--- src/rtl/logic_ex_stage.sv ---
// logic_ex_stage: two-register execute stage for the logical-op path.
//
// Ports:
//   clk, rst          clock, synchronous active-high reset
//   flush             synchronous kill of every in-flight op
//   in_valid/in_ready upstream handshake (in_ready depends only on stage
//                     state and out_ready, never on in_valid)
//   in_a, in_b        operands
//   in_func           000 AND, 001 OR, 010 XOR, 011 NOR, 100 NOT(A),
//                     101..111 illegal (result 0)
//   in_rd             destination register tag
//   out_valid/ready   downstream handshake
//   out_result        registered result
//   out_zero          out_result == 0
//   out_illegal       captured func was 101/110/111
//   out_rd            destination tag of the result
//
// S1 captures the operands and S2 captures the result. All out_* come
// straight from the S2 registers, so there is no combinational path from
// the operands to the outputs.

// logic_unit32: combinational 32-bit logic core.
//   a, b    operands
//   func    operation select (encoding as above)
//   result  a op b; zero for illegal codes
module logic_unit32 (
    input  logic [31:0] a,
    input  logic [31:0] b,
    input  logic [2:0]  func,
    output logic [31:0] result
);
    always_comb begin
        result = '0;
        case (func)
            3'b000:  result = a & b;
            3'b001:  result = a | b;
            3'b010:  result = a ^ b;
            3'b011:  result = ~(a | b);
            3'b100:  result = ~a;
            default: result = '0;
        endcase
    end
endmodule

module logic_ex_stage #(
    parameter int WIDTH = 32,   // only 32 is supported (logic_unit32 is fixed)
    parameter int TAGW  = 5
) (
    input  logic             clk,
    input  logic             rst,
    input  logic             flush,
    input  logic             in_valid,
    output logic             in_ready,
    input  logic [WIDTH-1:0] in_a,
    input  logic [WIDTH-1:0] in_b,
    input  logic [2:0]       in_func,
    input  logic [TAGW-1:0]  in_rd,
    output logic             out_valid,
    input  logic             out_ready,
    output logic [WIDTH-1:0] out_result,
    output logic             out_zero,
    output logic             out_illegal,
    output logic [TAGW-1:0]  out_rd
);
    // S1: operand capture
    logic             s1_valid;
    logic [WIDTH-1:0] s1_a;
    logic [WIDTH-1:0] s1_b;
    logic [2:0]       s1_func;
    logic [TAGW-1:0]  s1_rd;

    // S2: result capture
    logic             s2_valid;
    logic [WIDTH-1:0] s2_result;
    logic             s2_zero;
    logic             s2_illegal;
    logic [TAGW-1:0]  s2_rd;

    logic [31:0]      lu_result;
    logic             s2_free;
    logic             s1_move;
    logic             accept;

    logic_unit32 u_lu (
        .a      (s1_a),
        .b      (s1_b),
        .func   (s1_func),
        .result (lu_result)
    );

    always_comb begin
        s2_free  = !s2_valid || out_ready;
        s1_move  = s1_valid && s2_free;
        in_ready = !s1_valid || s2_free;
        accept   = in_valid && in_ready;
    end

    always_ff @(posedge clk) begin
        if (rst) begin
            s1_valid   <= 1'b0;
            s1_a       <= '0;
            s1_b       <= '0;
            s1_func    <= '0;
            s1_rd      <= '0;
            s2_valid   <= 1'b0;
            s2_result  <= '0;
            s2_zero    <= 1'b0;
            s2_illegal <= 1'b0;
            s2_rd      <= '0;
        end else if (flush) begin
            // Kill in-flight ops; a simultaneous in_valid is dropped even
            // though in_ready may read high this cycle.
            s1_valid <= 1'b0;
            s2_valid <= 1'b0;
        end else begin
            if (accept) begin
                s1_valid <= 1'b1;
                s1_a     <= in_a;
                s1_b     <= in_b;
                s1_func  <= in_func;
                s1_rd    <= in_rd;
            end else if (s1_move) begin
                s1_valid <= 1'b0;
            end

            if (s1_move) begin
                s2_valid   <= 1'b1;
                s2_result  <= lu_result;
                s2_zero    <= (lu_result == '0);
                s2_illegal <= (s1_func > 3'b100);
                s2_rd      <= s1_rd;
            end else if (out_ready) begin
                s2_valid <= 1'b0;
            end
        end
    end

    assign out_valid   = s2_valid;
    assign out_result  = s2_result;
    assign out_zero    = s2_zero;
    assign out_illegal = s2_illegal;
    assign out_rd      = s2_rd;
endmodule

--- config.mk ---
export PLATFORM = asap7
export DESIGN_NAME = logic_ex_stage
export DESIGN_NICKNAME = d
export VERILOG_FILES = /design/src/rtl/logic_ex_stage.sv
export SDC_FILE = /design/constraint.sdc
export NUM_CORES = 1
export LEC_CHECK = 0
export ABC_AREA = 1
export BUFFER_PORTS_ARGS = -buffer_cell BUFx2_ASAP7_75t_R
export CORE_MARGIN = 0.5
export CORE_UTILIZATION = 45
export CORNER = TC
export CTS_CLUSTER_SIZE = 10
export DETAILED_ROUTE_END_ITERATION = 8
export PLACE_DENSITY = 0.7
export SLEW_MARGIN = 5
export SYNTH_ARGS = -nofsm -noshare
export SYNTH_HDL_FRONTEND = slang
export SYNTH_SLANG_ARGS = --single-unit
--- constraint.sdc ---
# times in ps, capacitances in fF
create_clock -name clk -period 520 [get_ports clk]
set_input_delay 104 -clock clk [delete_from_list [all_inputs] [get_ports clk]]
set_output_delay 104 -clock clk [all_outputs]
set_load 5 [all_outputs]
After elaboration in Yosys (flattened, before gate mapping)
Index checks and enable logic that the tools add are counted.
Word-level totals
  bits in registers: 113
  latch bits: 0
  bits in writable memories: 0
  bits in read-only memories: 0
  input port bits: 77
  output and inout port bits: 41
  logic and storage cells: 39
  memories kept: 0
Cells by class
  add/sub/neg operators: 0
  $mul: 0
  divide/modulo/power cells: 0
  order comparisons: 1
  equality and inequality tests: 4
  shifts and indexed selects: 0
  multiplexer cells: 5
  bitwise gates (word level): 6
  reduce and logical (&&, ||, !) cells: 13
Operators by type and width (count)
  $pmux W32 S5: 1
  $not A32 Y32: 2
  $and A32 B32 Y32: 1
  $logic_not A32 Y1: 1
  $or A32 B32 Y32: 1
  $xor A32 B32 Y32: 1
  $eq A3 B2 Y1 const B: 2
  $mux W1: 4
  $reduce_and A2 Y1: 2
  $reduce_bool A2 Y1: 2
  $eq A3 B1 Y1 const B: 1
  $eq A3 B3 Y1 const B: 1
  $gt A3 B3 Y1 const B: 1
  $logic_not A3 Y1: 1
  $logic_and A1 B1 Y1: 2
  $logic_not A1 Y1: 2
  $logic_or A1 B1 Y1: 2
  $reduce_or A2 Y1: 1
  $not A1 Y1: 1

Longest topological paths before layout
Gate-level depths: netlist of the first run.
  depth in word-level cells: 5
  mapped depth: 14
  mapped depth without buffers: 12

Cells and area by module
From an unflattened synthesis of the first run, not the netlist that was laid out.
Unflattened totals
  cells, all modules: 991
  area total of the unflattened synthesis: 111.143 um2
By module, submodules not included
  logic_ex_stage: instances 1, cells each 594, area each 72.244 um2, seq. area each 32.951 um2
  logic_unit32: instances 1, cells each 397, area each 38.899 um2, seq. area each 0.000 um2

Worst setup path before layout of the first run
No wires, ideal clock.
  kind: input port to flip-flop
  start: in out_ready
  end: reg s1_b[25]
  setup time: 17.1 ps
  arrival: 330.4 ps
  data required time: 502.9 ps
  slack: 172.6 ps
  stages: 9
  buffers on the path: 3
  cell sequence: NOR2x1 > AND2x2 > INVx1 > AND3x1 > BUFx2 > BUFx3 > BUFx3 > AO21x1 > AND2x2
On the way
  word-level cells in the longest chain between the ends: 4
Ends and longest elaborated chain
  start: declaration: line 59  | input logic out_ready,
  $logic_or A1 B1 Y1: line 92  | s2_free = !s2_valid || out_ready;
  $logic_or A1 B1 Y1: line 94  | in_ready = !s1_valid || s2_free;
  net in_ready: line 53  | output logic in_ready,
  $logic_and A1 B1 Y1: line 95  | accept = in_valid && in_ready;
  $reduce_and A2 Y1 (no line)
  end signal: assignment: line 119  | s1_b <= in_b;
  end: declaration: line 68  | logic [WIDTH-1:0] s1_b;
The timed path passes the listed nets, and every way through them passes these cells.
A chain may end at the register's enable or synchronous reset.

Worst setup path in the final report of the first run
  start: reg s1_func[2]
  end: reg s2_zero, in the netlist out_zero
On the way
  word-level cells in the longest chain between the ends: 3
  elaborated cells between the ends (all ways): 7
  classes of those cells: eq/ne (4); mux (1); reduce/logical (2)
Ends and longest elaborated chain
  start: declaration: line 69  | logic [2:0] s1_func;
  start signal: assignment: line 120  | s1_func <= in_func;
  $eq A3 B3 Y1 (tied with other cells): line 34  | case (func)
  $pmux W32 S5 (*): line 34
  $logic_not A32 Y1 (*): line 129  | s2_zero <= (lu_result == '0);
  end signal: assignment: line 129
  end: declaration: line 75  | logic s2_zero;
Every way passes the cells marked *; elsewhere a longest branch is shown, timed or not.

==> results of run 1 <==
layer usage:
layer | part of all wire | GRT usage | vias to the layer above | wire length (um)
M6 | 0 | 0 | 0 | 0
M1 | - | - | 3137 | -
M4 | 0.074 | 0.0244 | 75 | 139
M2 | 0.43 | 0.216 | 3656 | 818
M7 | 0 | 0 | - | 0
M3 | 0.47 | 0.174 | 315 | 892
M5 | 0.021 | 0.0200 | 0 | 40
cells by family (layout without fill, tap and decap cells):
kind of cell           count (synthesis)  after routing  share of synthesized area
XOR/XNOR                               5              5                    0.00755
AND/OR/NAND/NOR                      422            422                      0.374
buffers and inverters                222            333                      0.112
flip-flops                           113            113                      0.310
AO/OA/AOI/OAI                        192            192                      0.195
flip-flops by register name (all words and copies together) (netlist names):
signal and count:
s1_func 3, out_zero 1, out_rd 5, out_result 32, out_illegal 1, s1_rd 5, s1_b 32, s1_valid 1
s1_a 32, out_valid 1
layout make-up:
cell class | instances | area, sq um | area share
well taps | 112 | 3.27 | 0.0269
clock inverters | 6 | 0.539 | 0.00444
flip-flops and latches | 113 | 33.0 | 0.271
inverters | 166 | 7.30 | 0.0601
multi-input cells | 619 | 61.3 | 0.504
clock buffers | 26 | 5.82 | 0.0478
repair buffers | 135 | 10.4 | 0.0855
critical path, stage by stage, from the launching register on:
cell and delay [ps]:
DFFHQNx1 82, INVx1 34, NOR2x1 62, BUFx3 56, NAND2x1 32, OAI22x1 19, NOR2x1 22, NAND2x1 16
NOR2x1 15, NAND2x1 15, NOR2x1 12, NAND2x1 15, AOI21x1 10
Yosys cell counts, drive strengths merged:
cell	instances
OA211	50
XOR2	5
OAI21	1
DFFHQN	113
INV	166
AOI22	3
NAND3	11
OR3	2
AND3	3
AND2	36
NOR2	126
OAI22	4
BUF	56
NAND2	219
AOI21	71
AO21	63
NOR3	25
power by group:
group,switching [uW],internal (uW)
logic,96.5,59.2
clock network,119,241
registers,12.5,275
total,228,575
per-stage QoR:
stage | utilization | cells | hold slack [ps] | total power [uW] | worst slack [ps]
after detailed placement | 0.499 | 1145 | 53.1 | 452 | 122
after CTS | 0.526 | 1177 | 51.3 | 807 | 116
final | 0.526 | 1177 | 52.5 | 803 | 116
after global placement | 0.499 | 1145 | 52.8 | 451 | 128
after global routing | 0.526 | 1177 | 49.0 | 825 | 99.7
after floorplan | - | 954 | 51.4 | 427 | 173
how the worst min path moves through the flow:
stage,to,slack (ps)
finish,out_rd[1],53
global placement,out_rd[1],53
detailed placement,out_rd[1],53
global route,s1_valid,49
floorplan,out_rd[0],51
CTS,s1_valid,51
==> metrics.txt, run 1 <==
Worst Reg-to-Reg Cells 12; Die W 16.4 um; hold wc startpoint out_rd[1]; Worst Hold Depth 1; IO buf count roughly 120; CP endpoint kind flip-flop; Core ar. 231 sq um; Root Buffer BUFx4; DR vias ~7k; Syn Std Cell Area between 100 and 150 sq um; cell taking the most area after synthesis DFFHQNx1; most common cell after layout, fill and taps aside NAND2x1; Required @ worst endpoint roughly 590 ps; Worst Path Max Fanout 13; Pwr Density 6610 nW/um^2; share of cells above drive strength 1 0.248; crit path from s1_func[2]; sequential fraction of the synthesis area 0.310; Mean Syn Cell Area approximately 0.11 sq um; status finished, final reports clean; commonest cells after routing, fill and taps aside NAND2x1 (218), INVx1 (163), NOR2x1 (125), BUFx2 (117), DFFHQNx1 (113); level count of the clock H-tree 4; FMAX approximately 2500 MHz; design area 122 sq um; CTS clock-pin slew for the worst setup and hold paths between 10 and 15 ps; R2R Path End out_zero; Layout area overhead 14.5%; Slew Limit Headroom 0.469; Pre-antenna DRT Iters 4; Syn Nets between 1k and 1.5k; Arr. time, crit path 477 ps; CTS Sinks 113; row count 56; initial core utilization 0.460; Clock Skews between 4 and 5 ps; DP Area around 120 sq um; Final setup violation count 0; post-route ant nets 0; RSZ-0062 raised after global routing no; crit path kind reg -> reg; Max-Cap Viols 0; reg-to-reg startpoint s1_func[2]; Worst-Margin Slew ~170 ps; DR iter-0 viols 114; Yosys top cell area share 0.310; Remaining DRCs 0; DP HPWL between 1 and 1.5 mm; final RePlAce weighted congestion roughly 0.56; post-layout minimum cycle time roughly 400 ps; Cell variety after synth 25; n_diodes 0; Worst setup SP type flip-flop; last element of the critical path out_zero; Chip Height 16.4 um; Vias/cell 6.10; IO Count roughly 120; Clock Latency Late Sink between 80 and 90 ps; Synth Register Bits 113; synth warn 1; GRT overflow 0; first-pass GRT wire length 3.04 mm; WL/cell 1.61 um; largest net degree at the start of global routing 58; CTS tree built; layout filler cell count 1,309; Hold Vio Cnt, Final 0; worst hold path type reg -> reg; Final Cycle Share 0.777; Final nets roughly 1.1k; top cells by area, synth DFFHQNx1 (31%), NAND2x1 (18%), NOR2x1 (10%); overall routed net length ~1.9 mm; VDD IR max ~2300 uV; Setup Fix Bufs, Post-CTS 0; total track usage 0.0891; Final Max Slew Viols 0; Cells after Synth around 950; worst reg2reg setup slack 116 ps; vias in the first global route ~6.7k; TNS Setup 0 ps; Die ar. around 270 sq um; Leakage Power 0.107 uW; Post-CTS Hold Buffers 0; Clock Path Buffers 2; cts bufs inserted 17; Resized Gates After CTS 0
No activity file was read; power rests on OpenSTA's default activity.
==> inputs of run 2 (changes only) <==
--- a/config.mk
+++ b/config.mk
@@ -12,7 +12,7 @@
 export CORNER = TC
 export CTS_CLUSTER_SIZE = 10
 export DETAILED_ROUTE_END_ITERATION = 8
-export PLACE_DENSITY = 0.7
+export PLACE_DENSITY = 0.72
 export SLEW_MARGIN = 5
 export SYNTH_ARGS = -nofsm -noshare
 export SYNTH_HDL_FRONTEND = slang
==> constraint.sdc (replaced) <==
# times in ps, capacitances in fF
create_clock -name clk -period 365 [get_ports clk]
set_input_delay 73 -clock clk [delete_from_list [all_inputs] [get_ports clk]]
set_output_delay 73 -clock clk [all_outputs]
set_load 5 [all_outputs]
==> metrics.txt, run 2 (synthesis gave the netlist of run 1 again) <==
crit path from s1_func[1]; overall routed net length 2.02 mm (+6.7%); Chip Height 16.4 um (unchanged); FMAX 2930 MHz (+18%); row count 56 (unchanged); Pre-antenna DRT Iters 4 (unchanged); Final Max Slew Viols 0 (unchanged); TNS Setup 0 ps (unchanged); switching power share of the total 0.275 (-0.00911); reg-to-reg startpoint s1_func[1]; IO buf count 117 (unchanged); Remaining DRCs 0 (unchanged); combinational power share 0.190 (-0.004); Required @ worst endpoint 430 ps (-163 ps); Die ar. 268 sq um (unchanged); Resized Gates After CTS 0 (unchanged); Vias/cell 6.29 (+3.1%); IO Count 118 (unchanged); CTS clock-pin slew for the worst setup and hold paths 15 ps (about the same); CTS Sinks 113 (unchanged); vias in the first global route 6,893 (+3.7%); crit path kind reg -> reg; cts bufs inserted 17 (unchanged); Clock Path Buffers 2 (unchanged); RSZ-0062 raised after global routing no; Arr. time, crit path 407 ps (-70 ps); DP HPWL 1.52 mm (+6.6%); Setup Fix Bufs, Post-CTS 0 (unchanged); CP endpoint kind flip-flop; worst setup margin 23.4 ps (-92.8 ps); Layout area overhead 15.9%; total track usage 0.0946 (+0.00555); Worst setup SP type flip-flop; Leakage Power 0.110 uW (+2.5%); Clock Skews 4.94 ps (+0.0190 ps); DR vias 7,450 (+3.7%); Final Cycle Share 0.936 (+0.159); Hold Vio Cnt, Final 0 (unchanged); initial core utilization 0.460 (unchanged); Post-CTS Hold Buffers 0 (unchanged); Final nets 1,136 (+0.62%); Clock Latency Late Sink 84 ps (about the same); Root Buffer BUFx4; most common cell after layout, fill and taps aside NAND2x1; status finished, final reports clean; clock network power share 0.465 (+0.017); hold wc startpoint in_valid; CTS tree built; n_diodes 0 (unchanged); Max-Cap Viols 0 (unchanged); Worst-Margin Slew 101 ps (-68.7 ps); Flop pwr share 0.345 (-0.013); dpl ws 26.3 ps (-96.1 ps); largest net degree at the start of global routing 51 (-12%); Pint 862 uW (+50%); post-route ant nets 0 (unchanged); share of cells above drive strength 1 0.253 (+0.00491); Slew Limit Headroom 0.684 (+0.215); worst hold path type in -> reg; Die W 16.4 um (unchanged); Worst Path Max Fanout 16 (+3); Sw Pwr 327 uW (+43%); final RePlAce weighted congestion 0.558 (+0.36%); first-pass GRT wire length 3.26 mm (+7.2%); level count of the clock H-tree 4 (unchanged); GRT overflow 0 (unchanged); WL/cell 1.70 um (+6.1%); Pwr Density 9660 nW/um^2 (+46%); Core ar. 231 sq um (unchanged); DR iter-0 viols 161 (+41%); Final setup violation count 0 (unchanged); post-layout minimum cycle time 342 ps (-62.2 ps); VDD IR max 3230 uV (+43%); commonest cells after routing, fill and taps aside NAND2x1 (218), INVx1 (163), NOR2x1 (125), BUFx2 (117), DFFHQNx1 (113)
-- run 2: critical path, cell delays in order, from the launching register on --
cell      delay [ps]
DFFHQNx1          83
NAND2x2           34
BUFx3             56
NOR3x1            26
NOR2x1            18
NAND2x1           11
NOR2x1            17
NAND2x1           14
NOR2x1            14
NAND2x1           11
NOR2x1            12
NAND2x1           11
AOI21x1           12
-- run 2: power by group through the flow --
stage | Combinational [uW] | Sequential [uW] | Clock [uW]
2_1_floorplan | 191 | 417 | 0
3_3_place_gp | 225 | 421 | 0
3_5_place_dp | 227 | 421 | 0
4_1_cts | 227 | 410 | 557
5_1_grt | 238 | 411 | 570
6_report | 226 | 410 | 553
-- run 2: layout make-up --
| class | instances | area (sq um) |
|---|---|---|
| flip-flops and latches | 113 | 33.0 |
| fillers | 1271 | 108 |
| multi-input cells | 619 | 61.3 |
| clock inverters | 4 | 0.394 |
| clock buffers | 28 | 6.52 |
| repair buffers | 142 | 11.3 |
| inverters | 166 | 7.30 |
| well taps | 112 | 3.27 |
-- run 2: routing by layer --
| layer | global-route usage | up-vias | routed length, um |
|---|---|---|---|
| M7 | 0 | - | 0 |
| M6 | 0 | 0 | 0 |
| M5 | 0.0249 | 0 | 53 |
| M4 | 0.0251 | 84 | 148 |
| M3 | 0.171 | 368 | 907 |
| M2 | 0.243 | 3847 | 907 |
| M1 | - | 3151 | - |
-- run 2: path summary, 6_finish.rpt --
check	to	slack [ps]	depth (start not counted)
setup / recovery	out_zero	23	12
hold / removal	s1_valid	23	2
setup reg to reg	out_zero	23	12
hold reg to reg	out_rd[2]	53	1
-- run 2: per-stage QoR --
stage	utilization	hold slack [ps]	area (sq um)	power, uW	std cells
after floorplan	-	51.4	106	609	954
after global placement	0.503	52.8	116	646	1152
after detailed placement	0.503	53.3	116	647	1152
after CTS	0.533	20.0	123	1190	1184
after global routing	0.533	17.3	123	1220	1184
final	0.533	23.1	123	1190	1184
==> inputs of run 3 (changes only) <==
--- a/config.mk
+++ b/config.mk
@@ -7,12 +7,15 @@
 export LEC_CHECK = 0
 export ABC_AREA = 1
 export BUFFER_PORTS_ARGS = -buffer_cell BUFx2_ASAP7_75t_R
+export CELL_PAD_IN_SITES_DETAIL_PLACEMENT = 0
+export CELL_PAD_IN_SITES_GLOBAL_PLACEMENT = 1
 export CORE_MARGIN = 0.5
-export CORE_UTILIZATION = 45
+export CORE_UTILIZATION = 41
 export CORNER = TC
 export CTS_CLUSTER_SIZE = 10
 export DETAILED_ROUTE_END_ITERATION = 8
-export PLACE_DENSITY = 0.72
+export PLACE_DENSITY = 0.82
+export REMOVE_ABC_BUFFERS = 1
 export SLEW_MARGIN = 5
 export SYNTH_ARGS = -nofsm -noshare
 export SYNTH_HDL_FRONTEND = slang
==> constraint.sdc (replaced) <==
# times in ps, capacitances in fF
create_clock -name clk -period 365 [get_ports clk]
set_input_delay 73 -clock clk [delete_from_list [all_inputs] [get_ports clk]]
set_output_delay 73 -clock clk [all_outputs]
set_load 1 [all_outputs]
==> metrics.txt, run 3 (synthesis gave the netlist of run 1 again) <==
R2R Path End out_zero; worst hold path type in -> reg; Final setup violation count 0 (unchanged); CP endpoint kind flip-flop; Pwr Density 8700 nW/um^2 (-9.9%); first-pass GRT wire length 3.17 mm (-2.6%); Worst Reg-to-Reg Cells 13 (+1); Worst setup SP type flip-flop; Die W 17.1 um (+4.5%); reg-to-reg startpoint s1_func[2]; CTS tree built; level count of the clock H-tree 4 (unchanged); share of cells above drive strength 1 0.250 (-0.00327); Hold Vio Cnt, Final 0 (unchanged); dpl ws 26.3 ps (-0.0219 ps); Final nets 1,132 (-0.35%); DP HPWL 1.43 mm (-6.0%); commonest cells after routing, fill and taps aside NAND2x1 (218), INVx1 (162), NOR2x1 (125), BUFx2 (122), DFFHQNx1 (113); WL M3 959 um (+5.7%); vias in the first global route 6,870 (-0.33%); Pre-antenna DRT Iters 4 (unchanged); CTS clock-pin slew for the worst setup and hold paths 14 ps (about the same); Die ar. 292 sq um (+9.1%); initial core utilization 0.416 (-0.0439); GRT busiest layer M2; M3 Usage GRT 0.174 (+0.00241); Max-Cap Viols 0 (unchanged); CTS Sinks 113 (unchanged); M2 global-route usage 0.196 (-0.0471); worst min-delay path endpoint s1_valid; DR vias 7,293 (-2.1%); crit path from s1_func[2]; post-layout minimum cycle time 345 ps (+3.82 ps); hold wc startpoint in_valid; Resized Gates After CTS 0 (unchanged); Design Power 1060 uW (-11%); largest net degree at the start of global routing 93 (+82%); VDD IR max 3820 uV (+18%); n_diodes 0 (unchanged); Worst-Margin Slew 227 ps (+126 ps); M4 capacity usage during global routing 0.0214 (-0.00369); Core ar. 255 sq um (+11%); Slew Limit Headroom 0.291 (-0.393); Chip Height 17.1 um (+4.5%); Worst Hold Depth 2 (unchanged); Clock Latency Late Sink 84 ps (about the same); Layout area overhead 14.1%; Arr. time, crit path 411 ps (+4 ps); M2 wire length 818 um (-9.8%); Leakage Power 0.106 uW (-3.1%); Post-CTS Hold Buffers 0 (unchanged); IO buf count 117 (unchanged); RSZ-0062 raised after global routing no; total track usage 0.0853 (-0.00935); most common cell after layout, fill and taps aside NAND2x1; cts bufs inserted 17 (unchanged); Required @ worst endpoint 431 ps (about the same); Clock Skews 5.44 ps (+0.495 ps); Remaining DRCs 0 (unchanged); DR iter-0 viols 99 (-39%); WL/cell 1.66 um (-2.3%); Worst Path Max Fanout 21 (+5); final hold slack 23.0 ps (-0.0849 ps); Clock Path Buffers 2 (unchanged); final RePlAce weighted congestion 0.536 (-3.9%); Setup Fix Bufs, Post-CTS 0 (unchanged); Util after Layout 0.474 (-0.0582); FMAX 2890 MHz (-1.1%); wire length on M4 141 um (-4.7%); crit path kind reg -> reg; post-route ant nets 0 (unchanged); status finished, final reports clean; row count 59 (+5.4%); Root Buffer BUFx4; Final Cycle Share 0.946 (+0.0105); worst reg2reg setup slack 20 ps (-4 ps); overall routed net length 1.97 mm (-2.3%); IO Count 118 (unchanged); GRT overflow 0 (unchanged); Vias/cell 6.16 (-2.1%); worst setup margin 19.5 ps (-3.82 ps); Final Max Slew Viols 0 (unchanged)
==> run 3: cell types whose count changed in the layout (fill, tap and decap cells not counted), sizes merged <==
cell and change:
BUF -4, INV -2
==> run 3: power breakdown <==
part	switching, uW	internal [uW]
Sequential	17.3	393
Clock	150	278
Combinational	130	86.9
==> run 3: area by class of cell <==
type | count | area [sq um]
fill | 1436 | 134
multi-input combinational | 619 | 61.3
sequential | 113 | 33.0
timing repair buffer | 138 | 11.0
inverter | 166 | 7.32
clock buffer | 28 | 5.02
tap | 118 | 3.44
clock inverter | 2 | 0.146
==> run 3: how the worst max path moves through the flow <==
stage	to	cells past startpoint
after CTS	out_zero	13
final	out_zero	13
after global placement	out_zero	11
after global routing	out_zero	13
after detailed placement	out_zero	13
after floorplan	s1_a[11]	7
==> run 3: metrics by stage <==
| stage | cells | TNS, ps | area, sq um |
|---|---|---|---|
| floorplan | 898 | -31103 | 102 |
| global placement | 1154 | 0 | 116 |
| detailed placement | 1154 | 0 | 116 |
| CTS | 1184 | 0 | 121 |
| global route | 1184 | 0 | 121 |
| finish | 1184 | 0 | 121 |
==> run 3: worst max-delay path: stages (launching register included) <==
cell	delay (ps)
DFFHQNx1	56
BUFx6f	35
NAND2x1	32
NOR2x1	19
BUFx3	42
NAND2x1	22
AOI21x1	12
NOR2x1	22
NAND2x1	13
NOR2x1	14
NAND2x1	13
NOR2x1	14
NAND2x1	11
AOI21x1	12
==> run 3: layer usage <==
| layer | up-vias | share of wire |
|---|---|---|
| M7 | - | 0 |
| M6 | 0 | 0 |
| M5 | 0 | 0.026 |
| M4 | 80 | 0.072 |
| M3 | 305 | 0.49 |
| M2 | 3767 | 0.42 |
| M1 | 3141 | - |
